## config.mk

```make
export PLATFORM = ihp-sg13g2
export DESIGN_NAME = traffic_ctrl_fsm
export DESIGN_NICKNAME = d
export VERILOG_FILES = /design/src/rtl/traffic_ctrl_fsm.sv
export SDC_FILE = /design/constraint.sdc
export NUM_CORES = 1
export LEC_CHECK = 0
export BUFFER_PORTS_ARGS = -buffer_cell sg13g2_buf_2
export CORE_MARGIN = 30
export CORE_UTILIZATION = 40
export DETAILED_ROUTE_END_ITERATION = 7
export HOLD_SLACK_MARGIN = 0.15
export PLACE_DENSITY = 0.69
export SYNTH_ARGS = -nofsm -noshare
export SYNTH_HDL_FRONTEND = slang
export SYNTH_SLANG_ARGS = --single-unit
```

## constraint.sdc

```tcl
create_clock -name clk -period 2.2 [get_ports clk]
set_input_delay 0.33 -clock clk [delete_from_list [all_inputs] [get_ports clk]]
set_output_delay 0.33 -clock clk [all_outputs]
set_load 0.03 [all_outputs]
```

## src/rtl/traffic_ctrl_fsm.sv

```systemverilog
// Intersection light sequencer: six-state FSM with a LOAD1/LOAD2/RUN phase per state and a seconds down-counter.
// Optional pedestrian walk feature is compiled in with `define TRAFFIC_WALK_EN.
module traffic_ctrl_fsm #(
    parameter int MIN_TIME = 1
) (
    input  logic       clk,
    input  logic       reset,
    input  logic       sec_tick,
    input  logic       sensor,
    input  logic [3:0] time_val,
`ifdef TRAFFIC_WALK_EN
    input  logic       walk_req,
    output logic       walk,
`endif
    output logic [1:0] intervel,
    output logic [2:0] main_light,
    output logic [2:0] side_light,
    output logic [2:0] state_dbg
);
    typedef enum logic [2:0] {
        MG1 = 3'd0, MG2 = 3'd1, MY = 3'd2, SG = 3'd3, SGX = 3'd4, SY = 3'd5
    } state_t;
    typedef enum logic [1:0] {LOAD1 = 2'd0, LOAD2 = 2'd1, RUN = 2'd2} phase_t;

    localparam logic [3:0] MIN_T = 4'(MIN_TIME);
    localparam logic [2:0] L_RED = 3'b100, L_YEL = 3'b010, L_GRN = 3'b001;

    state_t     r_state, w_nstate, w_succ;
    phase_t     r_phase, w_nphase;
    logic [3:0] r_timer, w_ntimer;
    logic       w_enter;
    logic [1:0] r_intervel, w_nint;
    logic [2:0] r_main, r_side, w_nmain, w_nside;

    always_ff @(posedge clk or posedge reset) begin
        if (reset) begin
            r_state    <= MG1;
            r_phase    <= LOAD1;
            r_timer    <= 4'd0;
            r_intervel <= 2'b00;
            r_main     <= L_GRN;
            r_side     <= L_RED;
        end else begin
            r_state <= w_nstate;
            r_phase <= w_nphase;
            r_timer <= w_ntimer;
            if (w_enter) begin
                r_intervel <= w_nint;
                r_main     <= w_nmain;
                r_side     <= w_nside;
            end
        end
    end

    always_comb begin
        w_nstate = r_state;
        w_nphase = r_phase;
        w_ntimer = r_timer;
        w_enter  = 1'b0;
        w_succ   = MG1;
        case (r_state)
            MG1:     w_succ = MG2;
            MG2:     w_succ = MY;
            MY:      w_succ = SG;
            SG:      w_succ = sensor ? SGX : SY;
            SGX:     w_succ = SY;
            default: w_succ = MG1;
        endcase
        case (r_phase)
            LOAD1: w_nphase = LOAD2;
            LOAD2: begin
                w_nphase = RUN;
                w_ntimer = (time_val < MIN_T) ? MIN_T : time_val;
            end
            RUN: if (sec_tick) begin
                // <=1 rather than ==1 so a zero timer (MIN_TIME=0) still expires
                if (r_timer <= 4'd1) begin
                    w_enter  = 1'b1;
                    w_nstate = w_succ;
                    w_nphase = LOAD1;
                    w_ntimer = 4'd0;
                end else begin
                    w_ntimer = r_timer - 4'd1;
                end
            end
            default: w_nphase = LOAD1;
        endcase
        if (r_state > SY) begin
            w_enter  = 1'b1;
            w_nstate = MG1;
            w_nphase = LOAD1;
            w_ntimer = 4'd0;
        end
    end

    // Output image of the state being entered; MG2 picks its duration from sensor on this edge.
    always_comb begin
        w_nint  = 2'b00;
        w_nmain = L_RED;
        w_nside = L_RED;
        case (w_nstate)
            MG2: begin w_nmain = L_GRN; w_nint = sensor ? 2'b01 : 2'b00; end
            MY:  begin w_nmain = L_YEL; w_nint = 2'b10; end
            SG:  begin w_nside = L_GRN; end
            SGX: begin w_nside = L_GRN; w_nint = 2'b01; end
            SY:  begin w_nside = L_YEL; w_nint = 2'b10; end
            default: w_nmain = L_GRN;
        endcase
    end

    assign intervel   = r_intervel;
    assign main_light = r_main;
    assign side_light = r_side;
    assign state_dbg  = r_state;

`ifdef TRAFFIC_WALK_EN
    logic r_walk_pend, r_walk;

    always_ff @(posedge clk or posedge reset) begin
        if (reset) begin
            r_walk_pend <= 1'b0;
            r_walk      <= 1'b0;
        end else if (w_enter && w_nstate == SG) begin
            r_walk      <= r_walk_pend;
            r_walk_pend <= walk_req;
        end else begin
            if (walk_req) r_walk_pend <= 1'b1;
            if (w_enter)  r_walk      <= (w_nstate == SGX) ? r_walk : 1'b0;
        end
    end

    assign walk = r_walk;
`endif
endmodule

```

* Word level (Yosys, flattened, before mapping) *
Index checks and enable logic that the tools add are counted.

word-level totals
  register bits after elaboration = 17
  bits in latches = 0
  RAM bits = 0
  bits in read-only memories = 0
  output and inout bits = 11
  memories = 0

cells by class
  add/sub/neg operators = 1
  multiply operators = 0
  div/mod/pow operators = 0
  order comparisons = 3
  eq/ne operators = 13
  shifts and indexed selects = 0
  muxes and demuxes = 23
  bitwise logic cells = 0
  reductions and logical operators = 8

operators with widths
  cell                   count
  $mux W4                4
  $pmux W3 S5            1
  $eq A3 B2 Y1 const B   4
  $mux W3                4
  $pmux W2 S3            2
  $pmux W3 S2            2
  $eq A3 B3 Y1 const B   3
  $pmux W4 S2            1
  $eq A3 B1 Y1 const B   2
  $mux W1                6
  $mux W2                3
  $ne A3 B3 Y1 const B   2
  $le A4 B1 Y1 const B   1
  $lt A4 B1 Y1 const B   1
  $reduce_and A2 Y1      2
  $reduce_or A2 Y1       2
  $sub A4 B1 Y4 const B  1
  $gt A3 B3 Y1 const B   1
  $logic_not A3 Y1       1
  $reduce_bool A3 Y1     1
  $reduce_or A3 Y1       1
  $eq A2 B1 Y1 const B   1
  $eq A2 B2 Y1 const B   1
  $logic_not A2 Y1       1

* Logic depth before layout (Yosys ltp) *
Gate-level depths: netlist of the first run.

  word-level depth = 9
  gate-level depth with buffers = 6

* Least setup slack after synthesis of the first run *
Ideal clock, no wire load.

  path kind = register -> register
  start = register r_state[0], in the netlist state_dbg[0]
  end = register r_state[2], in the netlist state_dbg[2]
  setup time = 0.123 ns
  arrival time = 0.870 ns
  required time = 2.077 ns
  path slack = 1.207 ns
  stages on the path, launching flop included = 4
  period minus slack after synthesis = 0.993 ns
  path through = dfrbpq_1 inv_1 nor4_2 mux2_2

between the ends
  longest elaborated chain between the ends = 6
  elaborated cells on any way between the ends = 11
  those cells by class = order compare (1); eq/ne (4); mux (5); reduce/logical (1)

RTL lines
  element                                     line  RTL
  start, declared                             28    state_t r_state, w_nstate, w_succ;
  start signal, assigned                      44    r_state <= w_nstate;
  $eq A3 B3 Y1, or another cell as far along  61    case (r_state)
  $pmux W3 S5                                 61
  $mux W3                                     77    if (r_timer <= 4'd1) begin
  $mux W3                                     75    RUN: if (sec_tick) begin
  $mux W3                                     69    case (r_phase)
  $mux W3 (*)                                 88    if (r_state > SY) begin
  named net w_nstate[2]                       28

The timed path passes the listed nets; every way through them passes the cells marked *.
A chain may end at the register's enable or synchronous reset.

* Worst setup path in the final report of the first run *
  start = register r_phase[0]
  end = register r_intervel[1], in the netlist intervel[1]

between the ends
  longest elaborated chain between the ends = 6
  elaborated cells on any way between the ends = 11
  those cells by class = eq/ne (5); mux (5); reduce/logical (1)

RTL lines
  element                                              line  RTL
  start, declared                                      29    phase_t r_phase, w_nphase;
  start signal, assigned                               45    r_phase <= w_nphase;
  $eq A2 B2 Y1 (*)                                     69
  $mux W3                                              69
  $mux W3                                              88
  $eq A3 B3 Y1 / $eq A3 B2 Y1 (equally long branches)  101   case (w_nstate)
  $reduce_or A2 Y1 (no source line)                    -
  $pmux W2 S3                                          101
  end signal, assigned                                 48    r_intervel <= w_nint;
  end, declared                                        32    logic [1:0] r_intervel, w_nint;

Mark *: on every way between the ends. The rest lies on a longest branch, timed or not.

==> summary.md, run 1 <==
| Metric | Value |
|---|---|
| Status | `finished clean` |
| Slew headroom | `between 80% and 90%` |
| YS warnings | `1` |
| Hold path startpoint | `intervel[0]` |
| Hpwl dp | `2627 µm` |
| Tap Cells | `0` |
| Metal4 WL | `94 µm` |
| Nets | `143` |
| Min Tclk post-route | `1.094 ns` |
| Placed Area | `0.001889 mm²` |
| Worst-Margin Slew | `0.3016 ns` |
| Crit Path Class | `reg -> reg` |
| Placer Congestion | `0.5045` |
| FP Rows | `17` |
| Post-cts resize count | `0` |
| FMAX | `0.9137 GHz` |
| Drt first pass iters | `4` |
| Crit path launch | `r_phase[0]` |
| Critical Path Sink Type | `register` |
| Area growth from synthesis to layout | `12.92%` |
| Vias in the first global route | `approximately 890` |
| Clock sinks | `17` |
| # setup viols final | `0` |
| Clk Latency, worst-skew pair | `around 0.19 ns` |
| Max-fanout violation count | `0` |
| Hold-fix buffer count after cts | `0` |
| Final std cells w/o fill | `136` |
| Xor/xnor cell area share of the yosys netlist | `2.521%` |
| Initial DRC count | `73` |
| Starting density of the core | `around two fifths` |
| Setup Buffers After CTS | `0` |
| Die Span Y | `125.7 µm` |
| Syn avg cell area | `approximately 16 µm²` |
| Crit path DAT | `1.15 ns` |
| Unique masters post-synth | `29` |
| Core area | `around 0.0042 mm²` |
| Total wire length | `3346 µm` |
| Reg clk slew, reported paths | `approximately 0.060 ns` |
| Synthesized area | `between 0.0015 and 0.002 mm²` |
| Post-synthesis compound-gate area fraction | `16.07%` |
| Wl on Metal2 | `1674 µm` |
| Wire per inst | `24.60 µm` |
| DRT antenna net count | `0` |
| Final instance area | `0.001950 mm²` |
| Antenna violations before repair | `0` |
| Fin. max-slew vios | `0` |
| Antenna Cells | `0` |
| CTS tree | `done` |
| Pwr Total | `1.280 mW` |
| Largest net degree at the start of global routing | `9` |
| Via Count | `861` |
| DRC | `0` |
| Final period util | `49.75%` |
| Largest family of logic cells by synthesized area | `simple AND/OR/NAND/NOR gates` |
| Clock Skews | `0.008315 ns` |
| Most frequent cells in the layout | `buf_2, dfrbpq_1, nor2_1, o21ai_1, inv_1` |
| Fin util | `46.50%` |
| Die extent in x | `125.7 µm` |
| CP startpoint kind | `register` |
| Layout cell share with drive strength beyond 1 | `22.79%` |
| Commonest non-fill, non-tap cell in the layout | `buf_2` |
| Peak supply drop | `between 4000 and 5000 µV` |
| Worst r2r src | `r_phase[0]` |
| Req. time, crit path | `2.26 ns` |
| I/O Buffers | `18` |
| Post-synthesis mux area share | `1.156%` |
| GRT Total Usage | `3.042%` |
| RSZ-0062 raised after global routing | `false` |
| Leakage | `147.0 nW` |
| Max cap viols | `0` |
| Net Count, Synth | `roughly 120` |
| Reg2reg setup slack | `around 1.1 ns` |
| Synth Instances | `109` |
| Wire length on Metal3 | `1578 µm` |
| Yosys reg bits | `17` |
| Final hold slack | `0.2922 ns` |
| CTS HTree Levels | `2` |
| Die area | `around 0.016 mm²` |
| Post-synthesis simple-gate area fraction | `27.52%` |
| Longest Clk Path Bufs | `2` |
| Vias per cell | `6.331` |
| CTS root buffer | `buf_2` |
| TNS Setup | `0 ns` |
| Hold Violations, Final | `0` |
| Worst Hold Class | `reg -> reg` |
| Ys flop type | `dfrbpq_1` |
| Remaining global-route overflow | `0` |
| Register area share after synthesis | `48.22%` |
| First-pass GRT wire length | `5270 µm` |
| Worst setup margin | `1.106 ns` |
| Placed Instances | `128` |
| CTS Buf Count | `5` |
| Pre-CTS setup slack | `~1.1 ns` |
| PwrDens | `656.3 mW/mm²` |
| Boundary pin count | `19` |
| CP Max Fanout | `8` |
[synthesized netlist by cell type, types with 2 or more instances]
master,instances,area share (%)
a221oi_1,3,2.5
nand4_1,2,1.3
nand2b_2,2,1.7
nor2b_1,5,2.6
nor2_1,10,4.2
a22oi_1,3,1.9
dfrbpq_1,17,48
nand3_1,5,2.6
xnor2_1,3,2.5
nor3_1,5,2.6
inv_1,6,1.9
buf_1,3,1.3
and2_1,3,1.6
nand2b_1,3,1.6
a21oi_1,8,4.2
nand2_1,6,2.5
o21ai_1,10,5.3
a21o_1,3,2.2
or2_1,2,1.1
[state kept, by name, indices dropped and copies added, names as in the netlist]
signal and count:
intervel 2, main_light 3, r_phase 2, r_timer 4, side_light 3, state_dbg 3
[final cells by class]
cell class / instances / area, µm²
clock buffers: 5 / 45.36
fillers: 269 / 2244
clock inverters: 3 / 16.33
flip-flops and latches: 17 / 832.8
multi-input cells: 81 / 816.5
repair buffers: 24 / 206.8
inverters: 6 / 32.66
[power breakdown]
group,internal [mW],switching [mW]
clock,0.0492,0.0733
sequential,0.596,0.0812
combinational,0.203,0.277
[kinds of logic after synthesis]
| kind of cell | Yosys count |
|---|---|
| multiplexers | 1 |
| AND/OR/NAND/NOR | 50 |
| flip-flops | 17 |
| buffers and inverters | 11 |
| XOR/XNOR | 3 |
| AO/OA/AOI/OAI | 27 |
[worst max-delay path, stage by stage (launching register included)]
cell and delay (ns):
dfrbpq_1 0.22, nand2b_2 0.19, nor3_2 0.15, buf_1 0.19
a21o_1 0.15, a221oi_1 0.06
[per-layer routing]
metal   GRT usage [%]  part of all wire [%]
Metal4              0                   2.8
Metal3          5.245                    47
Metal5              0                     0
Metal2          7.124                    50
[worst paths after layout]
path,to,cells after the start
min,intervel[0],2
max in group asynchronous,r_timer[2],3
min in group asynchronous,r_timer[1],2
max,intervel[1],5
min reg2reg,intervel[0],2
max reg2reg,intervel[1],5
Power figures use the tool's default switching activity.
==> run 2: changes to the inputs <==
- ABC_AREA: not set -> 1
- PLACE_DENSITY: 0.69 -> 0.72
- clock period: 2.2 -> 0.9 ns (I/O delays scaled with it)
==> summary.md, run 2 <==
| Metric | Value |
|---|---|
| Status | `finished with violations` |
| Failing checks | `negative setup slack` |
| Synth Instances | `114` |
| Pre-CTS setup slack | `-0.1321 ns` |
| DRC | `0` |
| Hpwl dp | `2703 µm` |
| Int Power | `2.229 mW` |
| Ys flop type | `dfrbpq_1` |
| CTS tree | `done` |
| Boundary pin count | `19` |
| Final std cells w/o fill | `172` |
| Commonest non-fill, non-tap cell in the layout | `buf_1` |
| CP startpoint kind | `register` |
| Clock Power Share | `8.7%` |
| Synthesized area | `0.001626 mm²` |
| Reg clk slew, reported paths | `approximately 0.06 ns` |
| TNS Setup | `-1.082 ns` |
| Antenna violations before repair | `0` |
| Worst setup margin | `-0.1646 ns` |
| Peak supply drop | `12,120 µV` |
| # setup viols final | `10` |
| Core area | `0.003832 mm²` |
| Hold path startpoint | `time_val[3]` |
| Remaining global-route overflow | `0` |
| Nets | `179` |
| Largest cells by area after synthesis | `dfrbpq_1, nand2_1, inv_1, o21ai_1, nor2_1` |
| Max cap viols | `0` |
| Placed Area | `0.002003 mm²` |
| PwrDens | `about 1600 mW/mm²` |
| Largest register FFs | `4` |
| Fin. max-slew vios | `0` |
| Min Tclk post-route | `1.065 ns` |
| Top cells by count, synth | `nand2_1, inv_1, dfrbpq_1, nor2_1, o21ai_1` |
| Top cell type's share of synthesized area | `around 51%` |
| Placed Instances | `160` |
| Unique masters post-synth | `19` |
| Worst Hold Class | `in -> reg` |
| CP Max Fanout | `6` |
| Dominant cell type by area after synthesis | `dfrbpq_1` |
| Fin util | `56.68%` |
| Max-fanout violation count | `0` |
| Proportion of power drawn by combinational gates | `around 44%` |
| Slew headroom | `between 90 and 100%` |
| Pwr Total | `3.409 mW` |
| RSZ-0062 raised after global routing | `true` |
| Clock sinks | `17` |
| Die area | `0.01531 mm²` |
| Initial DRC count | `25` |
| Final instance area | `0.002172 mm²` |
| Largest net degree at the start of global routing | `7` |
| Largest reg by FF count | `r_timer` |
| FP Rows | `16` |
| Die extent in x | `123.8 µm` |
| Top-count cell post-synth | `nand2_1` |
| DRT antenna net count | `0` |
| Hold Violations, Final | `0` |
| Placer Congestion | `0.4934` |
| Worst r2r src | `r_phase[0]` |
| Sw frac | `34.61%` |
| Die Span Y | `123.8 µm` |
| P_sw | `1.180 mW` |
| Final period util | `118.3%` |
| Wire per inst | `19.34 µm` |
| Sequential power share | `47.3%` |
| Crit path DAT | `about 1.2 ns` |
| Via Count | `864` |
| YS warnings | `1` |
| Vias in the first global route | `924` |
| FMAX | `0.9393 GHz` |
| Leakage | `between 100 and 150 nW` |
| GRT Total Usage | `under 10%` |
| Antenna Cells | `0` |
| Critical Path Sink Type | `register` |
| Drt first pass iters | `4` |
| Yosys reg bits | `17` |
| CTS HTree Levels | `2` |
| Worst-Margin Slew | `~0.18 ns` |
| Tap Cells | `0` |
| Total wire length | `3326 µm` |
| Net Count, Synth | `122` |
| Syn avg cell area | `14.26 µm²` |
| Clock Skews | `0.009350 ns` |
| I/O Buffers | `18` |
| Layout cell share with drive strength beyond 1 | `38.37%` |
| Clk Latency, worst-skew pair | `0.19 ns` |
| First-pass GRT wire length | `5536 µm` |
| Area growth from synthesis to layout | `33.59%` |
| CTS Buf Count | `5` |
| Crit Path Class | `reg -> reg` |
| Req. time, crit path | `approximately 0.98 ns` |
| Most frequent cells in the layout | `buf_1, buf_2, inv_1, nand2_2` |
| Longest Clk Path Bufs | `2` |
| Starting density of the core | `about 42%` |
| Vias per cell | `about 5.0` |
| Final hold slack | `~0.19 ns` |
| Crit path launch | `r_phase[0]` |
| CTS root buffer | `buf_2` |
| Register area share after synthesis | `51.23%` |
run 2: changes by cell type after synthesis, moves of 4 or more:
cell     change
nand2_1     +15
a21oi_1      -4
inv_1       +13
nor3_1       -4
nand2_2      +6
run 2: worst paths after layout:
check | to | slack, ns | cells past startpoint
min in group asynchronous | state_dbg[1] | 0.34 | 3
max in group asynchronous | side_light[2] | 0.50 | 3
setup / recovery | side_light[0] | -0.16 | 10
hold reg to reg | main_light[2] | 0.31 | 2
hold / removal | r_timer[3] | 0.19 | 3
setup reg to reg | side_light[0] | -0.16 | 10
run 2: metal layers:
metal | track usage, % | wire length (µm) | up-vias
Metal1 | - | - | 483
Metal2 | 8.203 | 1903 | 369
Metal3 | 5.022 | 1355 | 12
Metal4 | 0.08852 | 67 | 0
Metal5 | 0 | 0 | -
run 2: kinds of logic (layout without fill, tap and decap cells):
logic type	after synthesis	after routing	synth area share [%]
AO/OA/AOI/OAI	16	16	9.371
XOR/XNOR	2	2	1.786
buffers and inverters	22	80	7.701
flip-flops	17	17	51.23
AND/OR/NAND/NOR	57	57	29.91
run 2: what timing repair did:
item | 4_1_cts | 5_1_grt
hold buffers | 0 | 0
pin swaps | 10 | 9
gates resized for setup | 22 | 3
endpoints found under the setup margin | 12 | 16
setup buffers | 6 | 0
run 2: worst max-delay path, cell delays in order, from the launching register on:
cell and delay [ns]:
dfrbpq_2 0.20, inv_2 0.03, nand3_1 0.09, nor2_2 0.15, buf_1 0.11, nand3_1 0.08
nand2_1 0.06, nor2b_2 0.05, nand2_2 0.04, nor2b_1 0.10, nor2_1 0.04
run 2: layout make-up:
type	instances	area, µm²
Inverter	22	136.1
Multi-Input combinational cell	75	729.4
Clock inverter	3	16.33
Clock buffer	5	45.36
Sequential cell	17	841.9
Timing Repair Buffer	50	402.8
Fill cell	234	1660
run 2: power groups by stage:
stage,clock [mW],sequential [mW],combinational (mW)
floorplan,0,1.77,0.690
global placement,0,1.62,1.31
detailed placement,0,1.63,1.34
CTS,0.303,1.61,1.53
global route,0.341,1.64,1.70
finish,0.296,1.61,1.50
==> run 3: changes to the inputs <==
- ABC_AREA: 1 -> not set
- PLACE_DENSITY: 0.72 -> 0.71
==> summary.md, run 3 (synthesized netlist as in run 1, its figures left out) <==
| Metric | Value |
|---|---|
| Status | `finished with violations` |
| Failing checks | `negative setup slack` |
| Hpwl dp | `approximately 2800 µm` |
| Commonest non-fill, non-tap cell in the layout | `buf_2` |
| Worst-Margin Slew | `0.1716 ns` |
| Area growth from synthesis to layout | `32.04%` |
| Worst Hold Class | `in -> async` |
| Wl on Metal2 | `1985 µm` |
| CTS tree | `done` |
| Crit path to | `main_light[2]` |
| Critical path, cell by cell | `or2_1, buf_2, nor3_2, buf_2, buf_1, nor2_2, nor2b_1` |
| Peak supply drop | `26,070 µV` |
| Core area | `0.004195 mm²` |
| RSZ-0062 raised after global routing | `true` |
| DRC | `0` |
| Max-fanout violation count | `0` |
| Pwr Total | `3.486 mW` |
| Max cap viols | `0` |
| Total wire length | `3773 µm` |
| Hold Violations, Final | `0` |
| Leakage | `about 130 nW` |
| Starting density of the core | `41.18%` |
| Initial DRC count | `70` |
| Register cell area after layout | `843.7 µm²` |
| Final instance area | `between 0.002 and 0.0025 mm²` |
| Antenna Cells | `0` |
| Crit path launch | `r_timer[2]` |
| Largest register FFs | `4` |
| Boundary pin count | `19` |
| Fin. max-slew vios | `0` |
| Critical Path Sink Type | `register` |
| FMAX | `1.054 GHz` |
| Crit Path Class | `reg -> reg` |
| Wire per inst | `roughly 23 µm` |
| Via Count | `about 950` |
| Worst setup margin | `-0.04911 ns` |
| # setup viols final | `11` |
| Clock sinks | `17` |
| I/O Buffers | `18` |
| Slowest CP cell | `dfrbpq_2` |
| FP Rows | `17` |
| Vias in the first global route | `956` |
| Die area | `roughly 0.016 mm²` |
| Remaining global-route overflow | `0` |
| Drt first pass iters | `4` |
| Slew headroom | `93.16%` |
| Crit path DAT | `1.01 ns` |
| Fillers | `259` |
| Vias per cell | `5.804` |
| DRT antenna net count | `0` |
| Clock Skews | `0.006811 ns` |
| Metal4 WL | `between 90 and 100 µm` |
| Die extent in x | `125.7 µm` |
| Most frequent cells in the layout | `buf_2, buf_1, dfrbpq_1, o21ai_1, inv_1` |
| Tap Cells | `0` |
| GRT Total Usage | `3.412%` |
| Reg2Reg Depth | `7` |
| Layout cell share with drive strength beyond 1 | `35.58%` |
| CP startpoint kind | `register` |
| Placed Area | `0.002029 mm²` |
| CTS root buffer | `buf_2` |
| PwrDens | `1529 mW/mm²` |
| CP Max Fanout | `3` |
| Final period util | `105.5%` |
| Nets | `170` |
| Largest net degree at the start of global routing | `9` |
| Placer Congestion | `0.5054` |
| Min Tclk post-route | `0.9491 ns` |
| CP most frequent cell | `buf_2` |
| Reg-to-Reg End | `main_light[2]` |
| Reg2reg setup slack | `-0.05 ns` |
| Worst r2r src | `r_timer[2]` |
| Antenna violations before repair | `0` |
| Clk Latency, worst-skew pair | `0.19 ns` |
| Die Span Y | `125.7 µm` |
| Req. time, crit path | `0.97 ns` |
| Slowest cell delay on critical path | `0.19 ns` |
| Largest reg by FF count | `r_timer` |
| Wire length on Metal3 | `1690 µm` |
| Reg clk slew, reported paths | `roughly 0.05 ns` |
| CTS HTree Levels | `2` |
| Area of the multi-input gates | `858.2 µm²` |
| Longest Clk Path Bufs | `2` |
| CTS Buf Count | `5` |
| First-pass GRT wire length | `5976 µm` |
==> run 3: critical path: cells and delay by family (launching register included) <==
kind	cells	cell delay (ns)
simple gates	4	0.34
buf+inv	3	0.29
flops	1	0.19
==> run 3: power by group <==
part	internal, mW	switching [mW]
logic	0.721	0.821
registers	1.48	0.171
clock network	0.120	0.171
total	2.32	1.16
==> run 3: cell type report <==
| cell class | instances | share of cell area (%) |
|---|---|---|
| inverters | 6 | 1.432 |
| clock inverters | 3 | 0.7160 |
| flip-flops and latches | 17 | 36.99 |
| repair buffers | 51 | 21.24 |
| multi-input cells | 81 | 37.63 |
| clock buffers | 5 | 1.989 |
==> run 3: what timing repair did <==
action / CTS / global route
endpoints found under the hold margin: 2 / 0
hold buffers: 2 / 0
pin swaps: 6 / 8
setup buffers: 6 / 4
setup endpoints to repair: 13 / 16
resized for setup: 7 / 12
gates cloned: 0 / 0
==> run 3: worst min-delay path by stage <==
stage,from,to,slack [ns],cells after the start
6_report,reset,r_phase[0],0.19,2
5_1_grt,reset,r_phase[0],0.17,2
4_1_cts,reset,r_phase[0],0.18,2
3_5_place_dp,side_light[0],side_light[0],0.29,2
3_3_place_gp,intervel[0],intervel[0],0.28,2
2_1_floorplan,sensor,intervel[0],0.24,2
==> run 3: stage by stage <==
| stage | std cells | TNS [ns] | utilization [%] | setup WS [ns] | hold slack [ns] |
|---|---|---|---|---|---|
| 2_1_floorplan | 109 | -0.2124 | - | -0.06730 | 0.2392 |
| 3_3_place_gp | 143 | -0.07102 | 48.36 | -0.04575 | 0.2804 |
| 3_5_place_dp | 143 | -0.1416 | 48.36 | -0.05354 | 0.2853 |
| 4_1_cts | 159 | -0.1406 | 52.51 | -0.03706 | 0.1771 |
| 5_1_grt | 163 | -0.8698 | 54.37 | -0.09798 | 0.1677 |
| 6_report | 163 | -0.2130 | 54.37 | -0.04911 | 0.1916 |
==> run 3: layer usage <==
layer,track usage [%],up-vias,share of wire (%)
Metal1,-,498,-
Metal2,8.502,426,53
Metal3,5.493,22,45
Metal4,0,0,2.6
Metal5,0,-,0
